### src/rtl/alu_rs_pkg.sv
// Shared types for the ALU reservation station.
// alu_rs_entry_t is sized by the package widths; the slot and top parameters default to them.
package alu_rs_pkg;

  localparam int FUNCT3_W  = 3;
  localparam int ALU_EXT_W = 3;
  localparam int RS_DATA_W = 32;
  localparam int RS_TAG_W  = 6;

  typedef struct packed {
    logic                 busy;
    logic [RS_DATA_W-1:0] op1_data;
    logic [RS_TAG_W-1:0]  op1_tag;
    logic                 op1_valid;
    logic [RS_DATA_W-1:0] op2_data;
    logic [RS_TAG_W-1:0]  op2_tag;
    logic                 op2_valid;
    logic [RS_TAG_W-1:0]  rd_tag;
    logic [FUNCT3_W-1:0]  funct3;
    logic [ALU_EXT_W-1:0] alu_ext;
  } alu_rs_entry_t;

endpackage

### src/rtl/alu_rs_slot.sv
// One reservation-station entry: hold / shift-in / load mux followed by CDB capture.
// State updates one cycle after the select; rdy is from registered state only.
module alu_rs_slot
  import alu_rs_pkg::*;
#(
  parameter int DATA_W = RS_DATA_W,
  parameter int TAG_W  = RS_TAG_W
) (
  input  logic              clk,
  input  logic              rst,
  input  logic              flush,
  input  logic              shift,
  input  logic              load,
  input  alu_rs_entry_t     upper,
  input  alu_rs_entry_t     enq,
  input  logic              cdb_valid,
  input  logic [TAG_W-1:0]  cdb_tag,
  input  logic [DATA_W-1:0] cdb_data,
  output alu_rs_entry_t     ent,
  output logic              rdy
);

  alu_rs_entry_t ent_q;
  alu_rs_entry_t ent_nxt;

  // Wakeup is applied after source selection, so it lands on the post-shift
  // slot and also covers the enqueue bypass. The issuing entry is never a source.
  always_comb begin
    ent_nxt = ent_q;
    if (load) begin
      ent_nxt = enq;
    end else if (shift) begin
      ent_nxt = upper;
    end
    if (cdb_valid && ent_nxt.busy) begin
      if (!ent_nxt.op1_valid && ent_nxt.op1_tag == cdb_tag) begin
        ent_nxt.op1_data  = cdb_data;
        ent_nxt.op1_valid = 1'b1;
      end
      if (!ent_nxt.op2_valid && ent_nxt.op2_tag == cdb_tag) begin
        ent_nxt.op2_data  = cdb_data;
        ent_nxt.op2_valid = 1'b1;
      end
    end
  end

  always_ff @(posedge clk or negedge rst) begin
    if (!rst) begin
      ent_q <= '0;
    end else if (flush) begin
      ent_q <= '0;
    end else begin
      ent_q <= ent_nxt;
    end
  end

  assign ent = ent_q;
  assign rdy = ent_q.busy & ent_q.op1_valid & ent_q.op2_valid;

endmodule

### src/rtl/alu_issue_queue.sv
// Collapsing ALU issue queue: slot 0 oldest, oldest-ready select, CDB wakeup with 1-cycle latency.
// Issue is valid/ready; enq_ready drops when full, with no same-cycle bypass on issue.
module alu_issue_queue
  import alu_rs_pkg::*;
#(
  parameter int DEPTH  = 4,
  parameter int DATA_W = RS_DATA_W,
  parameter int TAG_W  = RS_TAG_W,
  parameter int CNT_W  = $clog2(DEPTH+1)
) (
  input  logic                 clk,
  input  logic                 rst,
  input  logic                 flush,
  input  logic                 enq_valid,
  output logic                 enq_ready,
  input  logic [DATA_W-1:0]    enq_op1_data,
  input  logic [TAG_W-1:0]     enq_op1_tag,
  input  logic                 enq_op1_valid,
  input  logic [DATA_W-1:0]    enq_op2_data,
  input  logic [TAG_W-1:0]     enq_op2_tag,
  input  logic                 enq_op2_valid,
  input  logic [TAG_W-1:0]     enq_rd_tag,
  input  logic [FUNCT3_W-1:0]  enq_funct3,
  input  logic [ALU_EXT_W-1:0] enq_alu_ext,
  input  logic                 cdb_valid,
  input  logic [TAG_W-1:0]     cdb_tag,
  input  logic [DATA_W-1:0]    cdb_data,
  output logic                 iss_valid,
  input  logic                 iss_ready,
  output logic [DATA_W-1:0]    iss_op1_data,
  output logic [DATA_W-1:0]    iss_op2_data,
  output logic [TAG_W-1:0]     iss_rd_tag,
  output logic [FUNCT3_W-1:0]  iss_funct3,
  output logic [ALU_EXT_W-1:0] iss_alu_ext,
  output logic [CNT_W-1:0]     count
);

  localparam int IDX_W = $clog2(DEPTH);

  alu_rs_entry_t    ent [DEPTH];
  alu_rs_entry_t    enq_ent;
  alu_rs_entry_t    sel_ent;
  logic [DEPTH-1:0] rdy;
  logic [IDX_W-1:0] sel_idx;
  logic [CNT_W-1:0] cnt_q;
  logic [CNT_W-1:0] wr_idx;
  logic             enq_fire;
  logic             iss_fire;

  assign enq_ready = cnt_q < CNT_W'(DEPTH);
  assign enq_fire  = enq_valid & enq_ready;
  assign iss_valid = |rdy;
  assign iss_fire  = iss_valid & iss_ready;
  // With an issue in the same cycle the queue collapses first, so the tail moves down one.
  assign wr_idx    = cnt_q - CNT_W'(iss_fire);

  always_comb begin
    enq_ent           = '0;
    enq_ent.busy      = 1'b1;
    enq_ent.op1_data  = enq_op1_data;
    enq_ent.op1_tag   = enq_op1_tag;
    enq_ent.op1_valid = enq_op1_valid;
    enq_ent.op2_data  = enq_op2_data;
    enq_ent.op2_tag   = enq_op2_tag;
    enq_ent.op2_valid = enq_op2_valid;
    enq_ent.rd_tag    = enq_rd_tag;
    enq_ent.funct3    = enq_funct3;
    enq_ent.alu_ext   = enq_alu_ext;
  end

  for (genvar j = 0; j < DEPTH; j++) begin : g_slot
    alu_rs_entry_t upper;
    if (j == DEPTH-1) begin : g_top
      assign upper = '0;
    end else begin : g_mid
      assign upper = ent[j+1];
    end
    alu_rs_slot #(.DATA_W(DATA_W), .TAG_W(TAG_W)) u_slot (
      .clk       (clk),
      .rst       (rst),
      .flush     (flush),
      .shift     (iss_fire && (IDX_W'(j) >= sel_idx)),
      .load      (enq_fire && (wr_idx == CNT_W'(j))),
      .upper     (upper),
      .enq       (enq_ent),
      .cdb_valid (cdb_valid),
      .cdb_tag   (cdb_tag),
      .cdb_data  (cdb_data),
      .ent       (ent[j]),
      .rdy       (rdy[j])
    );
  end

  always_comb begin
    sel_idx = '0;
    for (int i = DEPTH-1; i >= 0; i--) begin
      if (rdy[i]) sel_idx = IDX_W'(i);
    end
  end

  assign sel_ent      = iss_valid ? ent[sel_idx] : '0;
  assign iss_op1_data = sel_ent.op1_data;
  assign iss_op2_data = sel_ent.op2_data;
  assign iss_rd_tag   = sel_ent.rd_tag;
  assign iss_funct3   = sel_ent.funct3;
  assign iss_alu_ext  = sel_ent.alu_ext;

  always_ff @(posedge clk or negedge rst) begin
    if (!rst) begin
      cnt_q <= '0;
    end else if (flush) begin
      cnt_q <= '0;
    end else begin
      cnt_q <= cnt_q + CNT_W'(enq_fire) - CNT_W'(iss_fire);
    end
  end

  assign count = cnt_q;

  a_iss_fire_valid: assert property (@(posedge clk) disable iff (!rst) iss_fire |-> iss_valid);
  a_enq_not_full:   assert property (@(posedge clk) disable iff (!rst) enq_fire |-> cnt_q < CNT_W'(DEPTH));
  a_cnt_bound:      assert property (@(posedge clk) disable iff (!rst) cnt_q <= CNT_W'(DEPTH));

endmodule

### config.mk
export PLATFORM = ihp-sg13g2
export DESIGN_NAME = alu_issue_queue
export DESIGN_NICKNAME = d
export VERILOG_FILES = /design/src/rtl/alu_rs_pkg.sv /design/src/rtl/alu_rs_slot.sv /design/src/rtl/alu_issue_queue.sv
export SDC_FILE = /design/constraint.sdc
export NUM_CORES = 1
export LEC_CHECK = 0
export BUFFER_PORTS_ARGS = -buffer_cell sg13g2_buf_2
export CORE_ASPECT_RATIO = 0.7
export CORE_UTILIZATION = 40
export CTS_CLUSTER_DIAMETER = 80
export DETAILED_ROUTE_END_ITERATION = 10
export GPL_TIMING_DRIVEN = 0
export SLEW_MARGIN = 15
export SYNTH_ARGS = -nofsm -noshare
export SYNTH_HDL_FRONTEND = slang
export SYNTH_HIERARCHICAL = 1
export SYNTH_SLANG_ARGS = --single-unit
### constraint.sdc
create_clock -name clk -period 2.7 [get_ports clk]
set_clock_uncertainty 0.15 [all_clocks]
set_input_delay 0.135 -clock clk [delete_from_list [all_inputs] [get_ports clk]]
set_output_delay 0.135 -clock clk [all_outputs]
set_load 0.01 [all_outputs]
======== Word level (Yosys, flattened, before mapping) ========
Index checks and enable logic that the tools add are counted.
storage, ports and cells
  logic and storage cells ................. 153
  output and inout port bits .............. 81
  bits of input ports ..................... 134
  flip-flop bits (word level) ............. 367
operators by class
  magnitude comparators ................... 5
  bitwise operators ....................... 11
  multiplexer cells ....................... 49
  equal/unequal tests ..................... 11
  add/subtract/negate cells ............... 3
  reduce and logical (&&, ||, !) cells .... 33
operators with widths
  cell                                                 number
  2-to-1 mux 91 bit                                    12
  2-to-1 mux 32 bit                                    12
  2-to-1 mux 90 bit                                    3
  binary-select mux 91 bit (select 2 bit)              1
  2-to-1 mux 33 bit                                    4
  equality test 6 bit                                  8
  logical AND 1 bit                                    19
  2-to-1 mux 1 bit                                     12
  nonzero test 3 bit                                   4
  bitwise AND 1 bit                                    10
  zero test 1 bit                                      8
  2-to-1 mux 2 bit                                     4
  equality test 3 x 2 -> 1 bit, second input constant  2
  subtractor 3 x 1 -> 3 bit                            2
  >= comparator 1 x 2 -> 1 bit, first input constant   2
  OR reduction 4 bit                                   1
  adder 3 x 1 -> 3 bit                                 1
  equality test 3 x 1 -> 1 bit, second input constant  1
  >= comparator 3 bit, second input constant           1
  zero test 3 bit                                      1
  < comparator 3 bit, second input constant            1
  2-to-1 mux 3 bit                                     1
  inverter 2 -> 3 bit                                  1
  >= comparator 2 bit, first input constant            1

======== Depth between registers and ports, before layout ========
Gate-level depths: netlist of the first run.
  depth after elaboration ................. 15
  gate-level depth with buffers ........... 17
  depth with buffers taken out ............ 12

======== Cells and area by module ========
Netlist of the first run, hierarchy kept.
by module, submodules not included
  module           cells an instance  sequential area each (um^2)  times used  area each (um^2)
  alu_rs_slot      712                4458.0                       4           10623.3
  alu_issue_queue  399                147.0                        1           5293.2

======== Worst setup path before layout of the first run ========
OpenSTA, ideal clock, no wires.
  path kind ............................... flip-flop to flip-flop
  start ................................... register g_slot[1].u_slot.ent_q, in the netlist g_slot[1].u_slot/ent[12]
  end ..................................... register g_slot[2].u_slot.ent_q, in the netlist g_slot[2].u_slot/ent[63]
  stages on the path, launching flop included .. 16
  period minus slack after synthesis ...... 2358 ps
  setup time .............................. 122 ps
  arrival ................................. 2086 ps
  data required time ...................... 2428 ps
  path slack .............................. 342 ps
  cells stage by stage .................... dfrbpq_1 -> and3_1 -> buf_8 -> buf_8 -> buf_2 -> nor3_1 -> nor2_1 -> buf_16 -> buf_16 -> mux2_1 -> o21ai_1 -> xor2_1 -> nand2_2 -> nor4_2 -> buf_8 -> mux2_1
on the way
  cells in the longest elaborated chain, start to end .. 12
ends and longest elaborated chain
  element                                                                   line                                          text
  start, declared                                                           alu_rs_slot.sv:23                             alu_rs_entry_t ent_q;
  start signal, assigned                                                    alu_rs_slot.sv:53                             ent_q <= ent_nxt;
  bitwise AND 1 bit (*)                                                     alu_rs_slot.sv:58                             assign rdy = ent_q.busy & ent_q.op1_valid & ent_q.op2_valid;
  named net rdy[1]                                                          alu_issue_queue.sv:43                         logic [DEPTH-1:0] rdy;
  OR reduction 4 bit / 2-to-1 mux 2 bit (equally long branches)             alu_issue_queue.sv:52, alu_issue_queue.sv:97
  bitwise AND 1 bit / 2-to-1 mux 2 bit (equally long branches)              alu_issue_queue.sv:53, alu_issue_queue.sv:97
  subtractor 3 x 1 -> 3 bit / >= comparator 2 bit (equally long branches)   alu_issue_queue.sv:55, alu_issue_queue.sv:82
  equality test 3 x 2 -> 1 bit / logical AND 1 bit (equally long branches)  alu_issue_queue.sv:83, alu_issue_queue.sv:82
  logical AND 1 bit / 2-to-1 mux 91 bit (equally long branches)             alu_issue_queue.sv:83, alu_rs_slot.sv:32
  2-to-1 mux 91 bit (*)                                                     alu_rs_slot.sv:30                             if (load) begin
  equality test 6 bit / zero test 1 bit (equally long branches)             alu_rs_slot.sv:36                             if (!ent_nxt.op1_valid && ent_nxt.op1_tag == cdb_tag) begin
  logical AND 1 bit                                                         alu_rs_slot.sv:36
  2-to-1 mux 32 bit                                                         alu_rs_slot.sv:36
  2-to-1 mux 32 bit (*)                                                     alu_rs_slot.sv:35                             if (cdb_valid && ent_nxt.busy) begin
  2-to-1 mux 91 bit (*)                                                     alu_rs_slot.sv:50                             end else if (flush) begin
  end signal, assigned                                                      alu_rs_slot.sv:53
  end, declared                                                             alu_rs_slot.sv:23
Mark *: on every way through the listed nets, which the timed path passes. The rest lies on a longest branch. The select of a mux whose other input is x is not followed.
A chain may end at the register's enable or synchronous reset.

======== Final worst setup path of the first run ========
  start ................................... register g_slot[1].u_slot.ent_q, in the netlist g_slot[1].u_slot/ent[12]
  end ..................................... register g_slot[2].u_slot.ent_q, in the netlist g_slot[2].u_slot/ent[35]
on the way
  cells in the longest elaborated chain, start to end .. 12
ends and longest elaborated chain
  element                                                                   line                                          text
  bitwise AND 1 bit (*)                                                     alu_rs_slot.sv:58
  named net rdy[1]                                                          alu_issue_queue.sv:43
  OR reduction 4 bit / 2-to-1 mux 2 bit (equally long branches)             alu_issue_queue.sv:52, alu_issue_queue.sv:97
  bitwise AND 1 bit / 2-to-1 mux 2 bit (equally long branches)              alu_issue_queue.sv:53, alu_issue_queue.sv:97
  subtractor 3 x 1 -> 3 bit / >= comparator 2 bit (equally long branches)   alu_issue_queue.sv:55, alu_issue_queue.sv:82
  equality test 3 x 2 -> 1 bit / logical AND 1 bit (equally long branches)  alu_issue_queue.sv:83, alu_issue_queue.sv:82
  logical AND 1 bit / 2-to-1 mux 91 bit (equally long branches)             alu_issue_queue.sv:83, alu_rs_slot.sv:32
  2-to-1 mux 91 bit (*)                                                     alu_rs_slot.sv:30
  equality test 6 bit / zero test 1 bit (equally long branches)             alu_rs_slot.sv:40                             if (!ent_nxt.op2_valid && ent_nxt.op2_tag == cdb_tag) begin
  logical AND 1 bit                                                         alu_rs_slot.sv:40
  2-to-1 mux 32 bit                                                         alu_rs_slot.sv:40
  2-to-1 mux 33 bit (*)                                                     alu_rs_slot.sv:35
  2-to-1 mux 91 bit (*)                                                     alu_rs_slot.sv:50
Marked as above.

==> impl_results.md, run 1 <==
- Status: finished, violations left
- Failing checks: negative setup slack
- Setup TNS: -0.617 ns
- Core area: about 120000 µm²
- Slew @ Worst Pin: around 0.4 ns
- Syn-to-layout area delta: 29.3%
- Hold Violations, Final: 0
- Post-layout min period: around 2.7 ns
- Commonest register cell after synthesis: dfrbpq_1
- Cell area after layout: a little over 60000 µm²
- Final Setup Violations: 29
- Clock sink total: between 300 and 400
- Starting Density: 0.403
- Hold Path Depth: 4
- Via count: between 20000 and 30000
- Pins over their fanout limit: 0
- Clock root cell: buf_16
- Pin count of the biggest net entering global routing: 9
- Pwr dens: between 200 and 250 nW/µm²
- Metal2 Routed Length: 71.2 mm
- Tcrit/Tclk final: 1.01
- Final Worst Setup Slack: -0.0357 ns
- Tot GR Track Use: 0.148
- Fin nets: around 4300
- First-pass GRT wire length: ~240 mm
- DRT Wirelength: 173 mm
- Worst relative slew slack: 0.836
- Initial antenna violation count: 0
- Fraction of layout cells with a size suffix above 1: 0.136
- Metal4 WL: 11.2 mm
- FMAX: between 300 and 400 MHz
- Vias per cell: between 6 and 7
- CTS tree: built
- H-tree levels: 3
- Arrival @ worst endpoint: 2.77 ns
- Mean Syn Cell Area: around 15 µm²
- Worst Setup End Kind: flop
- DRC viols: 0
- Total of max-cap violations: 0
- I/O Buffers: 213
- Register area share after synthesis: 0.376
- GR Overflow Total: 0
- DR iter-0 viols: 2360
- Crit path launch type: flop
- Vias in the first global route: between 20000 and 30000
- Die X: 448 µm
- Max-slew violation count: 0
- TritonRoute pass-1 iters: 7
- Commonest non-fill, non-tap cell in the layout: a21oi_1
- Reg2Reg Depth: 20
- Placed cell area: between 50000 and 60000 µm²
- Number of synthesis warnings: 7
- Syn Inst Count: between 3000 and 4000
- RSZ-0062 raised after global routing: true
- HPWL after DPL: about 140 mm
- Antenna Nets Post-Route: 0
- Clock buffers created by TritonCTS: between 50 and 60
- Critical-path maximum fanout: 8
- Crit path kind: flop to flop
- Clk buf depth: 3
- Die height: 324 µm
- Place WS: -1.64 ns
- Worst-path clk slew: approximately 0.03 ns
- Netlist cell types: 34
- RD Place Congestion: 0.506
- Antenna diodes: 0
- Worst path required time: approximately 2.7 ns
- Worst-skew pair later-pin latency: 0.30 ns
- HP Class: input port to flop
- Max rail drop VDD: 9.15 mV
- #FFs+latches synth: about 370
- Core Rows: 76
- Final Power: ~0.014 W
- WL Metal3: a little under 90 mm
- Routed WL per cell: slightly above 40 µm
- Cell Area, Synth: 47800 µm²
- Well tap count: 0
- Full die area: about 150000 µm²
- Lkg Pwr: 3990 nW
- Number of top-level pins: around 220
- Leading cell types in the layout, fill and taps excluded: a21oi_1, buf_1, mux2_1, nor2_1, nand2b_1
==> metal layers <==
layer   track usage  part of all wire  vias to the layer above
Metal4      0.00948             0.064                      106
Metal5      0.00390             0.010                        -
Metal2        0.295              0.41                    13326
Metal3        0.283              0.51                     1402
Metal1            -                 -                    13120
==> synthesized netlist by cell type, types with 4 or more instances <==
master,n,share of area
a22oi_1,79,0.018
nand4_1,4,0.00091
a21oi_1,635,0.12
and3_1,9,0.0024
o21ai_1,55,0.010
buf_2,43,0.0082
mux2_1,446,0.17
nor2_1,447,0.068
buf_8,24,0.012
nor3_1,6,0.0011
nand2_1,318,0.048
nor2b_1,129,0.024
buf_4,10,0.0030
inv_1,8,0.00091
or4_1,4,0.0012
nor4_2,5,0.0023
buf_1,202,0.031
nand2_2,4,0.00091
xnor2_1,16,0.0049
nand2b_1,365,0.069
dfrbpq_1,367,0.38
xor2_1,32,0.0097
buf_16,8,0.0076
mux2_2,16,0.0067
nand3_1,6,0.0011
==> state kept, by name, summed over array words and instances, names as in the netlist <==
signal,flops
count,3
g_slot.u_slot/ent,364
==> stage by stage <==
step                      hold WS, ns  instances  utilization
final                          0.0599       4211        0.521
after CTS                     0.00359       4151        0.501
after floorplan                0.0377       3340            -
after global placement          0.202       3553        0.425
after detailed placement        0.209       3887        0.445
after global routing           0.0180       4211        0.521
==> repair_timing <==
item / in CTS / in global routing
resized for setup: 275 / 152
hold endpoints to repair: 353 / 0
hold buffers: 122 / 0
setup buffers: 83 / 78
pin swaps: 19 / 39
endpoints found under the setup margin: 322 / 294
==> report_power, final <==
group | total, W | switching [W] | internal, W
sequential | 0.00776 | 0.0000945 | 0.00767
combinational | 0.00179 | 0.00102 | 0.000762
clock | 0.00494 | 0.00184 | 0.00311
total | 0.0145 | 0.00295 | 0.0115
==> cell families after synthesis <==
logic type / synth area share
multiplexers: 0.176
buffers and inverters: 0.0628
flip-flops: 0.376
AO/OA/AOI/OAI: 0.149
XOR/XNOR: 0.0146
AND/OR/NAND/NOR: 0.221
other: 0.000304
==> final cells by class <==
type	count	area, µm²
fillers	6767	56800
multi-input cells	2581	26900
flip-flops and latches	367	18000
repair buffers	814	9750
plain buffers	282	3750
clock buffers	58	2610
tie cells	95	689
inverters	10	74.4
clock inverters	4	25.4
==> critical path, cell delays in order, from the launching register on <==
cell      delay, ns
dfrbpq_2       0.20
and3_2         0.16
buf_8          0.09
buf_16         0.07
buf_8          0.07
buf_16         0.07
buf_16         0.07
buf_16         0.07
nor3_2         0.04
nor2_2         0.09
buf_16         0.10
buf_16         0.07
mux2_2         0.17
o21ai_1        0.13
xor2_1         0.23
and3_1         0.18
nand4_1        0.18
buf_8          0.16
buf_16         0.09
buf_16         0.08
mux2_1         0.14
==> final timing paths <==
check | from | endpoint | slack (ns)
max in group asynchronous | rst | g_slot[3].u_slot/ent[18] | 1.22
worst max-delay path | g_slot[1].u_slot/ent[12] | g_slot[2].u_slot/ent[35] | -0.04
worst min-delay path | iss_ready | count[2] | 0.06
min in group asynchronous | rst | g_slot[1].u_slot/ent[77] | 0.24
worst max register to register | g_slot[1].u_slot/ent[12] | g_slot[2].u_slot/ent[35] | -0.04
worst min register to register | g_slot[0].u_slot/ent[7] | g_slot[0].u_slot/ent[7] | 0.24
Note: power is estimated with default switching activity, not from simulation.
==> run 2, diff against run 1 <==
GPL_TIMING_DRIVEN = default   (was 0)
==> impl_results.md, run 2 (synthesized netlist as in run 1, its figures left out) <==
- Slowest cell on the critical path: nor4_2
- Total of max-cap violations: 0
- DRT Wirelength: around 120 mm
- Placed cell area: 51800 µm²
- Top Family by Delay on Critical Path: simple AND/OR/NAND/NOR gates
- Filler Cells Inserted: approximately 7000
- I/O Buffers: 214
- Max rail drop VDD: approximately 8 mV
- Metal2 Routed Length: 56.5 mm
- RD Place Congestion: roughly 0.50
- Worst-path clk slew: ~0.030 ns
- Commonest non-fill, non-tap cell in the layout: a21oi_1
- Post-layout min period: approximately 2.6 ns
- Critical-path maximum fanout: 8
- Beginning of the critical path: g_slot[1].u_slot/ent[51]
- Pwr dens: 245 nW/µm²
- Placed cells: 3773
- Buf/Inv on CP: 6
- Initial antenna violation count: 0
- Die X: about 450 µm
- Lkg Pwr: 4160 nW
- Pins over their fanout limit: 0
- RSZ-0062 raised after global routing: true
- Slew @ Worst Pin: roughly 0.37 ns
- Crit path kind: flop to flop
- Via count: roughly 24000
- Leading cell types in the layout, fill and taps excluded: a21oi_1, mux2_1, nor2_1, buf_1, nand2b_1
- First-pass GRT wire length: 178 mm
- Final Setup Violations: 0
- Clock root cell: buf_16
- Tcrit/Tclk final: 0.966
- Final std cells w/o fill: 3980
- Origin of the critical flop-to-flop path: g_slot[1].u_slot/ent[51]
- TritonRoute pass-1 iters: 5
- Metal4 WL: around 2.7 mm
- Vias per cell: around 6
- Worst relative slew slack: 0.851
- Worst Setup End Kind: flop
- Fin nets: between 4000 and 5000
- H-tree levels: 3
- Critical Path Stages: 17
- Clock sink total: about 370
- Number of top-level pins: about 220
- HPWL after DPL: ~93 mm
- Clock buffers created by TritonCTS: 56
- Syn-to-layout area delta: 19.4%
- FMAX: 383 MHz
- Worst path required time: 2.72 ns
- Hold Path Depth: 4
- Max-slew violation count: 0
- GR Overflow Total: 0
- Fraction of layout cells with a size suffix above 1: 0.111
- Antenna diodes: 0
- Antenna Nets Post-Route: 0
- DR iter-0 viols: between 1000 and 1500
- Pin count of the biggest net entering global routing: 9
- FF+latch area: 18000 µm²
- Arrival @ worst endpoint: 2.63 ns
- Die height: 324 µm
- Cell area after layout: approximately 57000 µm²
- Status: completed
- Setup TNS: 0 ns
- Vias in the first global route: around 25000
- Clk buf depth: 3
- Max reg flops: around 360
- Full die area: 145000 µm²
- Hold path start: enq_op2_data[26]
- CP max stage delay: approximately 0.24 ns
- Well tap count: 0
- Core area: ~120000 µm²
- Starting Density: 0.403
- Tot GR Track Use: 0.102
- Hold Violations, Final: 0
- CTS tree: built
- Routed WL per cell: a little under 30 µm
- Critical Path, Cell by Cell: and3_2 -> nor4_2 -> buf_4 -> inv_8 -> nand3b_1 -> nand3_1 -> nor2_2 -> buf_2 -> nand2b_1 -> o21ai_1 -> xor2_1 -> nand2_1 -> nor4_2 -> buf_2 -> buf_8 -> buf_8 -> mux2_1
- HP Class: input port to flop
- Core Rows: 76
- WL Metal3: around 58 mm
- DRC viols: 0
- Area of the multi-input gates: 26800 µm²
- Reg2Reg Depth: 17
- Crit path launch type: flop
- Worst-skew pair later-pin latency: between 0.2 and 0.3 ns
[run 2: cell count changes in the layout (fill, tap and decap cells not counted), moves of 3 or more]
cell           change
buf_1            -109
buf_16            -52
buf_4             -18
buf_8             -51
dlygate4sd3_1      -4
nand2_1            +3
nand2_2            -3
nor2_1             +3
nor2_2             -3
[run 2: path summary, 6_finish.rpt]
| kind | to | slack, ns |
|---|---|---|
| max | g_slot[2].u_slot/ent[78] | 0.09 |
| min | g_slot[3].u_slot/ent[45] | 0.05 |
| max reg2reg | g_slot[2].u_slot/ent[78] | 0.09 |
| min reg2reg | g_slot[0].u_slot/ent[9] | 0.23 |
| max in group asynchronous | g_slot[2].u_slot/ent[9] | 1.51 |
| min in group asynchronous | g_slot[3].u_slot/ent[28] | 0.13 |
[run 2: layout make-up]
type,count,share of cell area
tie cells,95,0.0121
multi-input cells,2581,0.470
clock inverters,5,0.000604
repair buffers,865,0.155
flip-flops and latches,367,0.315
clock buffers,57,0.0453
inverters,10,0.00121
[run 2: metal layers]
layer / up-vias / global-route usage / share of wire
Metal1: 12641 / - / -
Metal2: 10995 / 0.222 / 0.48
Metal3: 453 / 0.188 / 0.50
Metal4: 18 / 0.00214 / 0.023
Metal5: - / 0 / 0.0016
[run 2: power breakdown]
part           internal (W)  switching, W
Clock               0.00308       0.00175
Sequential          0.00767     0.0000933
Combinational      0.000622      0.000774
[run 2: worst reg2reg max path: cells and delay by family (launching register included)]
kind | cells | stage delay, ns
compound gates | 1 | 0.07
flops | 1 | 0.19
simple gates | 8 | 1.10
buf+inv | 6 | 0.70
xor+xnor | 1 | 0.14
mux | 1 | 0.15
[run 2: metrics by stage]
stage | hold WS, ns | setup slack, ns | power, W | util
finish | 0.0542 | 0.0911 | 0.0140 | 0.481
floorplan | 0.0377 | 0.342 | 0.00856 | -
detailed placement | 0.207 | -0.0895 | 0.00907 | 0.437
global route | 0.00352 | -0.0967 | 0.0144 | 0.481
CTS | 0.000299 | 0.00598 | 0.0140 | 0.475
global placement | 0.202 | -0.0539 | 0.00906 | 0.437
[run 2: what timing repair did]
item	CTS	global route
endpoints found under the setup margin	70	275
setup buffers	2	26
hold endpoints to repair	357	10
pin swaps	2	15
cloned	0	0
hold buffers	114	4
gates resized for setup	7	73
==> run 3, diff against run 2 <==
CORE_MARGIN = 20   (was default)
==> impl_results.md, run 3 (synthesized netlist as in run 1, its figures left out) <==
- Status: completed
- Antenna diodes: 0
- RD Place Congestion: between 0.4 and 0.5
- Arrival @ worst endpoint: 2.64 ns
- H-tree levels: 3
- Via count: around 25000
- Vias per cell: 6.13
- Worst path required time: approximately 2.7 ns
- Number of top-level pins: between 200 and 250
- Syn-to-layout area delta: 20.0%
- Worst-skew pair later-pin latency: approximately 0.3 ns
- Clk buf depth: 3
- Routed WL per cell: around 30 µm
- Hold Path Depth: 4
- Worst relative slew slack: 0.809
- Antenna Nets Post-Route: 0
- WHS: ~0.062 ns
- Clock sink total: between 300 and 400
- Pwr dens: ~260 nW/µm²
- Placed cells: 3782
- Leading cell types in the layout, fill and taps excluded: a21oi_1, mux2_1, nor2_1, buf_1
- Total of max-cap violations: 0
- Placed cell area: around 52000 µm²
- DR iter-0 viols: 1094
- Pin count of the biggest net entering global routing: 9
- Hold Violations, Final: 0
- Max-slew violation count: 0
- Hold path endpoint: g_slot[2].u_slot/ent[62]
- Max rail drop VDD: slightly above 8 mV
- Critical-path maximum fanout: 8
- Pins over their fanout limit: 0
- Slew @ Worst Pin: 0.480 ns
- Metal4 WL: 2.54 mm
- Well tap count: 0
- FMAX: roughly 380 MHz
- Reg2Reg Depth: 16
- First-pass GRT wire length: about 180 mm
- Crit path launch type: flop
- Final std cells w/o fill: 4002
- Core Rows: 75
- DRT Wirelength: 120 mm
- DRC viols: 0
- CTS tree: built
- Max reg flops: 364
- TritonRoute pass-1 iters: 4
- Lkg Pwr: around 4000 nW
- HP Class: input port to flop
- Hold path start: enq_op1_data[4]
- Tot GR Track Use: 0.102
- Starting Density: 0.408
- Fin nets: about 4100
- Initial antenna violation count: 0
- Fraction of layout cells with a size suffix above 1: 0.109
- HPWL after DPL: around 95 mm
- Final Setup Violations: 0
- Worst Setup End Kind: flop
- Worst-path clk slew: about 0.030 ns
- Metal2 Routed Length: about 58 mm
- Origin of the critical flop-to-flop path: g_slot[3].u_slot/ent[12]
- DR top layer: Metal5
- Die height: roughly 330 µm
- Die X: around 450 µm
- Cell area after layout: around 57000 µm²
- Commonest non-fill, non-tap cell in the layout: a21oi_1
- Full die area: approximately 150000 µm²
- Tcrit/Tclk final: 0.968
- GR Overflow Total: 0
- I/O Buffers: between 200 and 250
- Crit path kind: flop to flop
- Vias in the first global route: 25434
- R2R Setup Slk: approximately 0.088 ns
- FF-to-FF End: g_slot[0].u_slot/ent[80]
- Core area: 117000 µm²
- WL Metal3: between 50 and 60 mm
- RSZ-0062 raised after global routing: true
- Clock buffers created by TritonCTS: 58
- Filler Cells Inserted: 6824
- Clock root cell: buf_16
- Post-layout min period: 2.61 ns
[run 3: cell count changes in the layout (fill, tap and decap cells not counted), moves of 2 or more]
| cell | change |
|---|---|
| a21oi_2 | -2 |
| buf_8 | -2 |
| dfrbpq_2 | -3 |
| inv_1 | -2 |
| buf_1 | +15 |
| buf_2 | -2 |
| dfrbpq_1 | +3 |
| dlygate4sd3_1 | +6 |
| a21oi_1 | +2 |
| buf_4 | +7 |
[run 3: worst max-delay path, cell delays in order, from the launching register on]
cell and delay (ns):
dfrbpq_1 0.19, and3_2 0.12, nor4_2 0.18, buf_4 0.17, inv_8 0.04, nand3b_1 0.05
nand3_1 0.15, nor2_2 0.10, buf_8 0.11, buf_2 0.14, o21ai_1 0.11, nor2_1 0.11
nand3_1 0.18, nor4_2 0.18, buf_4 0.23, buf_8 0.12, mux2_1 0.16
[run 3: how the worst max path moves through the flow]
stage	start	slack, ns	end
finish	g_slot[3].u_slot/ent[12]	0.09	g_slot[0].u_slot/ent[80]
global route	g_slot[3].u_slot/ent[12]	-0.04	g_slot[0].u_slot/ent[80]
CTS	g_slot[3].u_slot/ent[90]	0.0002	g_slot[0].u_slot/ent[59]
detailed placement	g_slot[3].u_slot/ent[12]	-0.06	g_slot[2].u_slot/ent[29]
global placement	g_slot[3].u_slot/ent[12]	0.02	g_slot[2].u_slot/ent[28]
floorplan	g_slot[1].u_slot/ent[12]	0.34	g_slot[2].u_slot/ent[63]
[run 3: through the flow]
step / power (W) / utilization / TNS (ns) / setup slack, ns
after floorplan: 0.00856 / - / 0 / 0.342
after global placement: 0.00906 / 0.443 / 0 / 0.0155
after detailed placement: 0.00907 / 0.443 / -1.58 / -0.0649
after CTS: 0.0147 / 0.487 / 0 / 0.000184
after global routing: 0.0151 / 0.490 / -0.781 / -0.0404
final: 0.0147 / 0.490 / 0 / 0.0875
[run 3: area by class of cell]
type / instances / area [µm²] / area share
multi-input combinational: 2581 / 26800 / 0.468
sequential: 367 / 18000 / 0.314
timing repair buffer: 878 / 8620 / 0.150
clock buffer: 69 / 3110 / 0.0542
tie: 95 / 689 / 0.0120
inverter: 10 / 68.9 / 0.00120
clock inverter: 2 / 16.3 / 0.000285
[run 3: per-layer routing]
metal   vias up  GRT usage
Metal1    12673          -
Metal2    11376      0.219
Metal3      464      0.190
Metal4        4   0.000308
Metal5        -          0
[run 3: where the power goes]
part,internal [W],switching (W)
Sequential,0.00767,0.0000933
Combinational,0.000623,0.000787
Clock,0.00369,0.00185
Total,0.0120,0.00273
[run 3: timing repair]
action / in CTS / in global routing
pin swaps: 2 / 13
hold buffers: 123 / 1
setup buffers: 2 / 23
endpoints found under the setup margin: 63 / 238
resized for setup: 6 / 41
hold endpoints to repair: 362 / 1
